### src/rtl/fx_div_32x11.sv
// Sequential signed fixed-point divider: q = trunc((p << FRAC) / y), saturated to PW bits.
// Define FX_DIV_ROUND_EN to round the quotient half away from zero instead of truncating.
module fx_div_32x11 #(
  parameter int PW   = 32,
  parameter int YW   = 11,
  parameter int FRAC = 10
) (
  input  logic          clk,
  input  logic          rst,
  input  logic          in_valid,
  output logic          in_ready,
  input  logic [PW-1:0] p,
  input  logic [YW-1:0] y,
  output logic          out_valid,
  input  logic          out_ready,
  output logic [PW-1:0] q,
  output logic [YW-1:0] rem,
  output logic          div_zero,
  output logic          ovf
);

  localparam int DW = PW + FRAC;  // internal dividend / quotient magnitude width
  localparam int MW = YW + 1;     // divisor magnitude width (holds 2^(YW-1))
  localparam int RW = YW + 2;     // signed partial remainder width
  localparam int CW = 6;

  localparam logic [PW-1:0] Q_POS   = {1'b0, {(PW-1){1'b1}}};
  localparam logic [PW-1:0] Q_NEG   = {1'b1, {(PW-1){1'b0}}};
  localparam logic [DW-1:0] POS_MAX = {{(DW-PW+1){1'b0}}, {(PW-1){1'b1}}};
  localparam logic [DW-1:0] NEG_MAX = POS_MAX + 1'b1;
  localparam logic [CW-1:0] CNT_LAST = CW'(DW - 1);

  typedef enum logic [1:0] {
    IDLE,
    DIV,
    FIX,
    DONE
  } state_t;

  state_t        state, state_nx;
  logic [CW-1:0] cnt;
  logic          sign_n, sign_d;
  logic [DW-1:0] dvd;
  logic [MW-1:0] dvs;
  logic [RW-1:0] prem;

  logic [PW-1:0] q_r;
  logic [YW-1:0] rem_r;
  logic          dz_r, ovf_r;

  logic          accept, y_zero;
  logic [DW-1:0] p_ext, p_mag;
  logic [MW-1:0] y_ext, y_mag;
  logic [RW-1:0] dvs_x, prem_sh, prem_nx;

  logic [YW-1:0] rem_fix, rem_fix_s;
  logic [DW-1:0] qmag;
  logic          neg, sat;
  logic [PW-1:0] q_fix;

  assign accept = in_valid & in_ready;
  assign y_zero = (y == '0);

  // Operand magnitudes; the negations are exact because both widths carry one spare bit.
  always_comb begin
    p_ext = {p, {FRAC{1'b0}}};
    p_mag = p[PW-1] ? (~p_ext + 1'b1) : p_ext;
    y_ext = {y[YW-1], y};
    y_mag = y[YW-1] ? (~y_ext + 1'b1) : y_ext;
  end

  // Non-restoring step: shift in the next dividend bit, add or subtract by remainder sign.
  always_comb begin
    dvs_x   = {1'b0, dvs};
    prem_sh = {prem[RW-2:0], dvd[DW-1]};
    prem_nx = prem[RW-1] ? (prem_sh + dvs_x) : (prem_sh - dvs_x);
  end

  // Final correction, optional rounding, sign application and saturation.
  always_comb begin
    rem_fix = prem[YW-1:0] + (prem[RW-1] ? dvs[YW-1:0] : '0);
    qmag    = dvd;
`ifdef FX_DIV_ROUND_EN
    if ({rem_fix, 1'b0} >= dvs) qmag = dvd + 1'b1;
`endif
    neg   = sign_n ^ sign_d;
    sat   = 1'b0;
    q_fix = '0;
    if (!neg) begin
      sat   = (qmag > POS_MAX);
      q_fix = sat ? Q_POS : qmag[PW-1:0];
    end else begin
      sat   = (qmag > NEG_MAX);
      q_fix = sat ? Q_NEG : (~qmag[PW-1:0] + 1'b1);
    end
    rem_fix_s = sign_n ? (~rem_fix + 1'b1) : rem_fix;
  end

  always_ff @(posedge clk) begin
    if (rst) state <= IDLE;
    else     state <= state_nx;
  end

  always_comb begin
    state_nx = state;
    case (state)
      IDLE: if (accept) state_nx = y_zero ? DONE : DIV;
      DIV:  if (cnt == CNT_LAST) state_nx = FIX;
      FIX:  state_nx = DONE;
      DONE: if (out_ready) state_nx = IDLE;
      default: state_nx = IDLE;
    endcase
  end

  always_comb begin
    in_ready  = (state == IDLE);
    out_valid = (state == DONE);
  end

  always_ff @(posedge clk) begin
    if (rst) begin
      cnt    <= '0;
      sign_n <= 1'b0;
      sign_d <= 1'b0;
      dvd    <= '0;
      dvs    <= '0;
      prem   <= '0;
      q_r    <= '0;
      rem_r  <= '0;
      dz_r   <= 1'b0;
      ovf_r  <= 1'b0;
    end else begin
      case (state)
        IDLE: begin
          if (accept) begin
            sign_n <= p[PW-1];
            sign_d <= y[YW-1];
            dvd    <= p_mag;
            dvs    <= y_mag;
            prem   <= '0;
            cnt    <= '0;
            ovf_r  <= 1'b0;
            dz_r   <= y_zero;
            if (y_zero) begin
              q_r   <= p[PW-1] ? Q_NEG : Q_POS;
              rem_r <= '0;
            end
          end
        end
        DIV: begin
          prem <= prem_nx;
          dvd  <= {dvd[DW-2:0], ~prem_nx[RW-1]};
          cnt  <= (cnt == CNT_LAST) ? '0 : cnt + 1'b1;
        end
        FIX: begin
          q_r   <= q_fix;
          rem_r <= rem_fix_s;
          ovf_r <= sat;
        end
        default: ;
      endcase
    end
  end

  assign q        = q_r;
  assign rem      = rem_r;
  assign div_zero = dz_r;
  assign ovf      = ovf_r;

endmodule

### config.mk
export PLATFORM = asap7
export DESIGN_NAME = fx_div_32x11
export DESIGN_NICKNAME = d
export VERILOG_FILES = /design/src/rtl/fx_div_32x11.sv
export SDC_FILE = /design/constraint.sdc
export NUM_CORES = 1
export LEC_CHECK = 0
export BUFFER_PORTS_ARGS = -buffer_cell BUFx2_ASAP7_75t_R
export CORE_AREA = 1.5 1.5 21.7 16.9
export CORNER = TC
export CTS_CLUSTER_DIAMETER = 5
export CTS_CLUSTER_SIZE = 24
export DETAILED_ROUTE_END_ITERATION = 12
export DIE_AREA = 0 0 23.2 18.4
export MAX_ROUTING_LAYER = M5
export SETUP_SLACK_MARGIN = 10.0
export SYNTH_ARGS = -nofsm -noshare
export SYNTH_HDL_FRONTEND = slang
export SYNTH_SLANG_ARGS = --single-unit
### constraint.sdc
# times in ps, capacitances in fF
create_clock -name clk -period 1010 [get_ports clk]
set_input_delay 202 -clock clk [delete_from_list [all_inputs] [get_ports clk]]
set_output_delay 202 -clock clk [all_outputs]
set_load 5 [all_outputs]
# Word-level counts from Yosys, hierarchy flattened
# Cells that the tools add are included.
# word_totals
inputBits	47
word_cells	75
reg_bits	122
out_inout_bits	47
# classes
n_bitwise	7
magnitude_cmp	2
muxes	30
n_eq_ne	8
reduce_logical	9
addsub	8
# ops
operator	count
two-way mux 32 bit	6
two-way mux 42 bit	2
one-hot mux 42 bit (2 select lines)	1
one-hot mux 32 bit (2 select lines)	1
two-way mux 11 bit	4
adder 42 x 1 -> 42 bit (second input constant)	1
greater-than comparator 42 x 31 -> 1 bit (second input constant)	1
greater-than comparator 42 x 32 -> 1 bit (second input constant)	1
NOT 42 bit	1
adder 32 x 1 -> 32 bit (second input constant)	1
NOT 32 bit	1
two-way mux 13 bit	2
one-hot mux 13 bit (2 select lines)	1
one-hot mux 11 bit (2 select lines)	1
adder 13 x 12 -> 13 bit	1
subtractor 13 x 12 -> 13 bit	1
adder 12 x 1 -> 12 bit (second input constant)	1
two-way mux 12 bit	1
two-way mux 6 bit	2
NOT 12 bit	1
one-hot mux 6 bit (2 select lines)	1
adder 11 x 1 -> 11 bit (second input constant)	1
adder 11 bit	1
logical NOT 11 bit	1
other kinds (18)	29

# Longest topological paths before layout
# Gate-level depths: netlist of the first run.
# depth
ltp_word	6
depth_mapped	19
mapped_depth_nobuf	17

# Least setup slack after synthesis of the first run
# Ideal clock, no wire load.
# synth_timing
path_kind	input -> register
start	input p[4]
end	register dvd[39]
t_required_ps	989.3
path_slack_ps	372.9
setup_time_ps	20.7
cell_stages	11
path_buffers	0
t_arrival_ps	616.4
path_cell_list	OR5x1 OR5x1 OR3x1 OR3x1 OR3x1 OR3x1 OR4x1 OA21x2 XNOR2x1 OA222x2 NOR2x1
# synth_between
elab_chain_len	5
# synth_rtl
item	line	text
from (decl)	12	input logic [PW-1:0] p,
NOT 42 bit	67	p_mag = p[PW-1] ? (~p_ext + 1'b1) : p_ext;
adder 42 x 1 -> 42 bit	67	
two-way mux 42 bit	67	
two-way mux 42 bit	135	if (accept) begin
one-hot mux 42 bit (2 select lines)	133	case (state)
to (signal assigned)	138	dvd <= p_mag;
to (signal assigned)	152	dvd <= {dvd[DW-2:0], ~prem_nx[RW-1]};
to (decl)	43	logic [DW-1:0] dvd;
# Every way passes these cells. The select of a mux whose other input is x is not followed.
# A chain may end at the register's enable or synchronous reset.

# Worst setup path after layout of the first run
# layout_timing
start	register prem[12]
end	register dvd[0]
# layout_between
elab_chain_len	3
# layout_rtl
item	line	text
from (decl)	45	logic [RW-1:0] prem;
from (signal assigned)	151	prem <= prem_nx;
two-way mux 13 bit	76	prem_nx = prem[RW-1] ? (prem_sh + dvs_x) : (prem_sh - dvs_x);
NOT 1 bit	152	
one-hot mux 42 bit (2 select lines)	133	
# Every way passes these cells.

==> flow_summary.yaml, run 1 <==
status:
  status: "complete, no violations"
synth:
  syn-cell-area_um2: 136
  synth.top_cells.by_count: "DFFHQNx1 (121), INVx1 (90), BUFx2 (88)"
  ys_ff_latch: 121
  synth.most_common_cell: "DFFHQNx1"
  synth.distinct_cells: 47
  syn_avg_cell_area_um2: 0.125
  synthSimpleGateAreaFrac_pct: 24.0
  async_flop_share_pct: 0
  synth_xor_area_share_pct: 11.7
  yosysSeqAreaShare_pct: 26.0
  synth_fa_ha_area_share_pct: 1.23
  yosys.area.top_type: "DFFHQNx1"
  syn_nets: 1132
  synth_top_area_share_pct: 26.0
  yosys_warnings: 1
  syn_inst: 1082
  synth_compound_area_share_pct: 28.9
  synth_comb_area_leader: "compound AO/OA/AOI/OAI gates"
  netlist_top_cells_area: "DFFHQNx1 (26%), XNOR2x2 (9.6%), OA21x2 (6.2%), BUFx2 (4.7%), NOR2x1 (4.1%)"
  ys_dominant_reg_cell: "DFFHQNx1"
floorplan:
  die_x_um: 23.2
  die_area_um2: 427
  coreArea_um2: 305
  ios: 94
  start_util_pct: 44.5
  rows: 56
  die-height_um: 18.4
detailed_routing:
  num_vias: 9659
  dr.first_iter.drc_count: 306
  wl_m2_mm: 1.46
  wl_m3_mm: 1.14
  dr_wl_m4_um: 195
  wl_per_cell_um: 2.34
  vias_per_cell: 7.85
  firstDrtPassIters: 4
  drtAntennaViolNets: 0
  drc_errors: 0
  wl_mm: 2.88
flow_run:
  max_cap_viol_count: 0
setup_path:
  rr_worst_depth: 17
  critPathLaunchType: "flop"
  worstPathRequired_ps: 1083
  end_kind: "flop"
  critPathKind: "reg -> reg"
  crit_fanout: 35
  r2r_slack_ps: 379
  cp.arrival_ps: 704
placement:
  placed_area_um2: 139
  hpwl_mm: 2.06
  place_congestion: 0.597
  port_buffers: 93
clock_tree:
  worst_setup_hold_path_clk_slew_ps: 15
  htreeDepth: 4
  cts_made_buffers: 17
  ctsResizeCount: 0
  cts_root_buf: "BUFx4"
  postCtsSetupBuffers: 0
  clockBufferDepth: 2
  cts_tree: "built"
  insertion_delay_ps: 84
  cts.sinks: 121
  hold_buffers: 0
global_routing:
  grt_usage_pct: 10.5
  grt_max_degree: 60
  grt_pass1_vias: 8444
  grt-ovfl-total: 0
  grt_first_pass_wirelength_mm: 4.50
sta:
  slew_viol_final: 0
  hold_viol: 0
  finalCritPeriodShare_pct: 62.4
  finalCriticalPeriod_ps: 631
  fmax_mhz: 1590
  rsz0062_at_grt: "false"
  report.final.setup_viol: 0
  worst_pin_slew_ps: 234
  maxSlewHeadroom_pct: 27.0
  fin_skew_ps: 5.38
  finalSetupTns_ps: 0
pwr:
  power_density_nw_per_um2: 4700
  comb_power_share_pct: 44.4
  intPower_mw: 0.449
  max-vdd-ir-drop_uv: 1410
  p_seq_share_pct: 29.2
  p_clk_share_pct: 26.4
  switching_share_pct: 34.2
  power.switching_mw: 0.234
  p_leak_nw: 130
finish:
  diodes: 0
  area_growth_pct: 6.99
  finalNetCount: 1156
  fillers: 1573
  drive_above_1_share_pct: 45.3
  fin_area_um2: 145
worst_hold_path:
  hp-class: "reg -> reg"
  min_path_cells: 2
-- final timing paths --
kind | end | from
worst max-delay path | dvd[0] | prem[12]
worst min register to register | rem[10] | rem[10]
worst min-delay path | rem[10] | rem[10]
worst max register to register | dvd[0] | prem[12]
-- flip-flops by register name (all words and copies together), names as in the netlist --
name	count
ovf	1
prem	13
cnt	6
sign_n	1
div_zero	1
state	2
dvs	11
dvd	42
rem	11
q	32
sign_d	1
-- critical path, stage by stage, from the launching register on --
cell and delay, ps:
DFFHQNx1 55, BUFx3 55, AND2x2 37, XNOR2x2 38, AO21x1 24, MAJx2 32
INVx1 15, FAx1 35, NAND2x1 27, AO31x2 28, AOI221x1 16, OR5x1 52
OA211x2 42, AO221x1 38, MAJx2 33, NOR3x1 25, OR2x2 29, AO221x1 27
-- placed cells by master, fill, tap and decap left out, types with 5 or more instances in the layout --
master and n:
NOR2x1 64, OAI22x1 35, BUFx4f 6, BUFx3 7
AND2x2 63, AND4x1 13, DFFHQNx1 121, OR3x1 49
INVx1 89, OR4x1 9, OA222x2 22, BUFx2 94
MAJx2 8, BUFx10 18, OR5x1 5, OA21x2 83
NOR2x2 6, AO221x1 18, XNOR2x2 81, AND3x1 40
OA211x2 46, OAI21x1 11, AOI211x1 14, OR2x2 34
NOR3x1 6, AOI21x1 16, AO32x1 6, XOR2x2 15
NAND2x1 43, AO21x1 59
-- routing by layer --
metal	GRT usage (%)	share of wire [%]	up-vias
M7	-	0	-
M6	-	0	0
M5	2.11	2.9	0
M4	1.92	6.8	67
M3	12.8	40	453
M2	23.2	51	5294
M1	-	-	3845
-- kinds of logic (layout without fill, tap and decap cells) --
kind of cell    after synthesis  in the layout
compound gates              323            323
xor+xnor                     99             99
fa+ha+maj                    11             11
buf+inv                     184            220
flops                       121            121
simple gates                344            344
-- metrics by stage --
stage	hold WS, ps	util (%)	setup WS, ps	power, mW	std cells
3_5_place_dp	65.8	45.7	309	0.506	1199
4_1_cts	66.1	47.6	386	0.685	1230
3_3_place_gp	65.9	45.7	311	0.505	1199
6_report	65.4	47.6	379	0.683	1230
2_1_floorplan	61.3	-	373	0.480	1082
5_1_grt	68.5	47.6	363	0.705	1230
-- cell type report --
class                   count  area (µm²)  share of cell area [%]
well taps                 112        3.27                    2.25
repair buffers             99        7.32                    5.04
flip-flops and latches    121        35.3                    24.3
clock inverters             1      0.0729                  0.0502
clock buffers              30        5.93                    4.09
inverters                  90        3.95                    2.72
multi-input cells         777        89.3                    61.5
-- power by group through the flow --
stage               combinational (mW)  sequential (mW)  clock [mW]
floorplan                        0.294            0.185           0
global placement                 0.302            0.203           0
detailed placement               0.303            0.203           0
CTS                              0.304            0.199       0.182
global route                     0.317            0.201       0.187
finish                           0.303            0.199       0.180
(Power assumes the default switching activity.)
==> run 2, diff against run 1 <==
PLACE_DENSITY = 0.67   (was default)
clock period = 506 ps   (was 1010 ps; I/O delays follow)
==> flow_summary.yaml, run 2 (same netlist as run 1, synthesis figures left out) <==
pwr:
  power_density_nw_per_um2: 8980
  p_leak_nw: 146
  max-vdd-ir-drop_uv: 2810
  power_mw: 1.38
global_routing:
  grtUsagem4_pct: 1.91
  grt-ovfl-total: 0
  m2_usage_pct: 22.4
  grtUsagem3_pct: 14.3
  grt_pass1_vias: 8946
  top_usage_layer: "M2"
  grt_max_degree: 46
  grt_usage_pct: 10.7
  grt_first_pass_wirelength_mm: 4.64
finish:
  largest_reg_flops: 42
  fin_area_um2: 154
  fin_cells: 1327
  postLayoutCoreUtil_pct: 50.6
  diodes: 0
  drive_above_1_share_pct: 50.1
  final_common_cell: "DFFHQNx1"
  final_cell_mix: "DFFHQNx1 (120), BUFx3 (95), BUFx2 (93)"
  finalNetCount: 1252
  top_register: "dvd"
  area_growth_pct: 13.6
setup_path:
  rr_worst_depth: 18
  cp_top_family: "compound AO/OA/AOI/OAI gates"
  reg2reg_to: "prem[12]"
  r2r_slack_ps: -40
  crit_fanout: 5
  worstPathRequired_ps: 585
  critPathSlowestCell: "DFFHQNx2"
  slowest_delay_ps: 77
  end_kind: "flop"
  critPathKind: "reg -> reg"
  reg2reg_from: "prem[12]"
  path_cells: "BUFx6f > AND2x4 > XNOR2x2 > INVx2 > MAJx2 > INVx2 > FAx1 > NOR2x1 > AO31x2 > AOI221x1 > OR5x1 > OA211x2 > AO221x1 > MAJx2 > NOR3x1 > BUFx3 > NOR3x1 > AO221x1"
  crit_buf_inv: 4
  critPathLaunchType: "flop"
  cp.arrival_ps: 625
clock_tree:
  hold_buffers: 0
  cts_made_buffers: 17
  worst_setup_hold_path_clk_slew_ps: 15
  cts.sinks: 121
  insertion_delay_ps: 87
  cts_root_buf: "BUFx4"
  clockBufferDepth: 2
  htreeDepth: 4
  cts_tree: "built"
sta:
  maxSlewHeadroom_pct: 46.5
  fmax_mhz: 1830
  finalCritPeriodShare_pct: 108
  hold_viol: 0
  finalCriticalPeriod_ps: 546
  slew_viol_final: 0
  fin_ws_ps: -39.9
  worst_pin_slew_ps: 171
  fin_skew_ps: 7.56
  rsz0062_at_grt: "true"
  report.final.setup_viol: 5
detailed_routing:
  wl_per_cell_um: 2.23
  dr.first_iter.drc_count: 286
  num_vias: 10100
  vias_per_cell: 7.62
  drc_errors: 0
  wl_mm: 2.96
  drtAntennaViolNets: 0
  firstDrtPassIters: 4
worst_hold_path:
  holdCritStartpoint: "p[30]"
  min_path_cells: 3
  min_to: "dvd[41]"
  hp-class: "in -> reg"
floorplan:
  die-height_um: 18.4
  rows: 56
  die_area_um2: 427
  die_x_um: 23.2
  ios: 94
  coreArea_um2: 305
  start_util_pct: 44.5
placement:
  port_buffers: 93
  hpwl_mm: 2.20
  post-place-cells: 1280
  placed_area_um2: 147
  place_congestion: 0.614
status:
  violations: "negative setup slack"
  status: "finished with violations"
flow_run:
  max_cap_viol_count: 0
## run 2: cell types whose count changed in the layout (fill, tap and decap cells not counted), sizes merged
cell and change:
CKINVDC +2, BUF +87, AO21 +1, INV +7
## run 2: worst max path at each step
| stage | startpoint | end | slack, ps | cells after the start |
|---|---|---|---|---|
| global route | prem[12] | prem[12] | -58 | 18 |
| CTS | prem[12] | prem[12] | -42 | 17 |
| finish | prem[12] | prem[12] | -40 | 18 |
| detailed placement | prem[12] | prem[12] | -48 | 17 |
| floorplan | prem[12] | dvd[0] | -55 | 19 |
| global placement | prem[12] | prem[12] | -42 | 17 |
## run 2: worst register-to-register path, stage delays in order (launching register included)
cell      delay (ps)
DFFHQNx2          77
BUFx6f            28
AND2x4            18
XNOR2x2           30
INVx2              8
MAJx2             31
INVx2             11
FAx1              31
NOR2x1            20
AO31x2            30
AOI221x1          15
OR5x1             45
OA211x2           37
AO221x1           36
MAJx2             34
NOR3x1            17
BUFx3             25
NOR3x1            13
AO221x1           35
## run 2: what timing repair did
item / in CTS / in global routing
gates cloned: 1 / 1
pin swaps: 18 / 15
endpoints found under the setup margin: 7 / 21
gates resized for setup: 12 / 2
setup buffers: 11 / 5
## run 2: power breakdown
group / switching, mW / internal [mW]
combinational: 0.315 / 0.354
clock: 0.136 / 0.197
sequential: 0.0432 / 0.339
## run 2: layout make-up
cell class | count | area (µm²)
Fill cell | 1603 | 150
Tap cell | 112 | 3.27
Sequential cell | 121 | 35.3
Clock buffer | 22 | 4.55
Timing Repair Buffer | 194 | 16.1
Clock inverter | 10 | 1.34
Multi-Input combinational cell | 778 | 89.6
Inverter | 90 | 4.02
## run 2: per-layer routing
metal,vias to the layer above,wire [µm]
M7,-,0
M6,0,0
M5,0,72
M4,60,235
M3,500,1290
M2,5509,1360
M1,4041,-
## run 2: metrics by stage
stage	hold WS, ps	setup TNS (ps)	worst slack (ps)
6_report	52.3	-108	-39.9
2_1_floorplan	61.3	-230	-54.7
3_5_place_dp	66.4	-235	-47.9
3_3_place_gp	65.7	-187	-42.2
5_1_grt	48.0	-201	-57.9
4_1_cts	47.5	-167	-42.3
==> run 3, diff against run 2 <==
BUFFER_PORTS_ARGS = default   (was -buffer_cell BUFx2_ASAP7_75t_R)
DONT_BUFFER_PORTS = 1   (was default)
PLACE_DENSITY = default   (was 0.67)
==> flow_summary.yaml, run 3 (same netlist as run 1, synthesis figures left out) <==
status:
  violations: "negative setup slack"
  status: "finished with violations"
setup_path:
  cp.arrival_ps: 621
  end_kind: "flop"
  crit_fanout: 5
  crit_buf_inv: 4
  slowest_delay_ps: 75
  critPathSlowestCell: "DFFHQNx2"
  cp_top_family: "compound AO/OA/AOI/OAI gates"
  path_cells: "BUFx3 > AND2x2 > XNOR2x2 > INVx2 > MAJx2 > INVx2 > FAx1 > NOR2x1 > AO31x2 > AOI221x1 > OR5x1 > OA211x2 > AO221x1 > MAJx2 > NOR3x1 > BUFx3 > NOR3x1 > AO221x1"
  critPathKind: "reg -> reg"
  critPathLaunchType: "flop"
  worstPathRequired_ps: 586
sta:
  finalCriticalPeriod_ps: 541
  report.final.setup_viol: 5
  maxSlewHeadroom_pct: 48.7
  hold_viol: 0
  fin_skew_ps: 6.58
  fmax_mhz: 1850
  slew_viol_final: 0
  finalCritPeriodShare_pct: 107
  hold_ws_ps: 17.7
  rsz0062_at_grt: "true"
  worst_pin_slew_ps: 164
  fin_ws_ps: -34.8
clock_tree:
  htreeDepth: 4
  hold_buffers: 0
  insertion_delay_ps: 86
  worst_setup_hold_path_clk_slew_ps: 15
  cts_made_buffers: 17
  cts_tree: "built"
  cts.sinks: 121
  cts_root_buf: "BUFx4"
  clockBufferDepth: 2
floorplan:
  die_area_um2: 427
  rows: 56
  start_util_pct: 44.5
  die-height_um: 18.4
  coreArea_um2: 305
  ios: 94
  die_x_um: 23.2
finish:
  drive_above_1_share_pct: 45.0
  final_cell_mix: "DFFHQNx1 (120), INVx1 (87), OA21x2 (83)"
  area_growth_pct: 7.66
  finalNetCount: 1143
  largest_reg_flops: 42
  diodes: 0
  postLayoutCoreUtil_pct: 47.9
  final_common_cell: "DFFHQNx1"
  top_register: "dvd"
worst_hold_path:
  hp-class: "in -> reg"
detailed_routing:
  drc_errors: 0
  wl_mm: 2.97
  wl_per_cell_um: 2.44
  dr.first_iter.drc_count: 238
  num_vias: 9688
  firstDrtPassIters: 6
  drtAntennaViolNets: 0
  vias_per_cell: 7.95
global_routing:
  grt_pass1_vias: 8338
  grt_usage_pct: 10.8
  grt-ovfl-total: 0
  grt_first_pass_wirelength_mm: 4.56
  grt_max_degree: 72
flow_run:
  max_cap_viol_count: 0
placement:
  port_buffers: 0
  hpwl_mm: 2.17
  pre_cts_ws_ps: -42.5
  place_congestion: 0.613
pwr:
  max-vdd-ir-drop_uv: 2810
  p_leak_nw: 136
  power_density_nw_per_um2: 9510
  power_mw: 1.39
[run 3: cell types whose count changed in the layout (fill, tap and decap cells not counted), moves of 2 or more]
cell,previous run,this run
BUFx2,93,1
BUFx3,95,78
BUFx10,17,19
CKINVDCx5p33,2,0
INVx5,4,2
[run 3: report_power, final]
| group | switching (mW) | internal (mW) | total, mW |
|---|---|---|---|
| registers | 0.0389 | 0.339 | 0.378 |
| clock network | 0.128 | 0.239 | 0.367 |
| logic | 0.304 | 0.339 | 0.643 |
| total | 0.471 | 0.917 | 1.39 |
[run 3: final cells by class]
cell class                 instances  area, µm²
multi-input combinational        779       89.6
clock buffer                      27       5.72
sequential                       121       35.3
clock inverter                     5      0.423
fill                            1569        159
inverter                          90       4.01
tap                              112       3.27
timing repair buffer              84       7.70
[run 3: final timing paths]
check / startpoint / end / slack (ps) / cells after the start
setup / recovery: prem[12] / prem[12] / -35 / 18
hold reg to reg: cnt[5] / cnt[5] / 68 / 2
setup reg to reg: prem[12] / prem[12] / -35 / 18
hold / removal: rst / dvd[26] / 18 / 1
[run 3: routing by layer]
| layer | track usage, % | wire [µm] | vias to the layer above |
|---|---|---|---|
| M6 | - | 0 | 0 |
| M7 | - | 0 | - |
| M4 | 2.52 | 266 | 63 |
| M1 | - | - | 3825 |
| M2 | 23.1 | 1440 | 5323 |
| M5 | 2.26 | 98 | 0 |
| M3 | 13.1 | 1170 | 477 |
[run 3: per-stage QoR]
step	instance area (µm²)	TNS [ps]	instances
finish	146	-84.8	1218
CTS	145	-98.6	1213
global placement	139	-173	1178
detailed placement	139	-198	1178
floorplan	136	-230	1082
global route	146	-183	1218
[run 3: repair_timing]
action,in CTS,in global routing
gates cloned,0,2
gates resized for setup,4,4
setup buffers,3,3
pin swaps,7,8
setup endpoints to repair,8,21
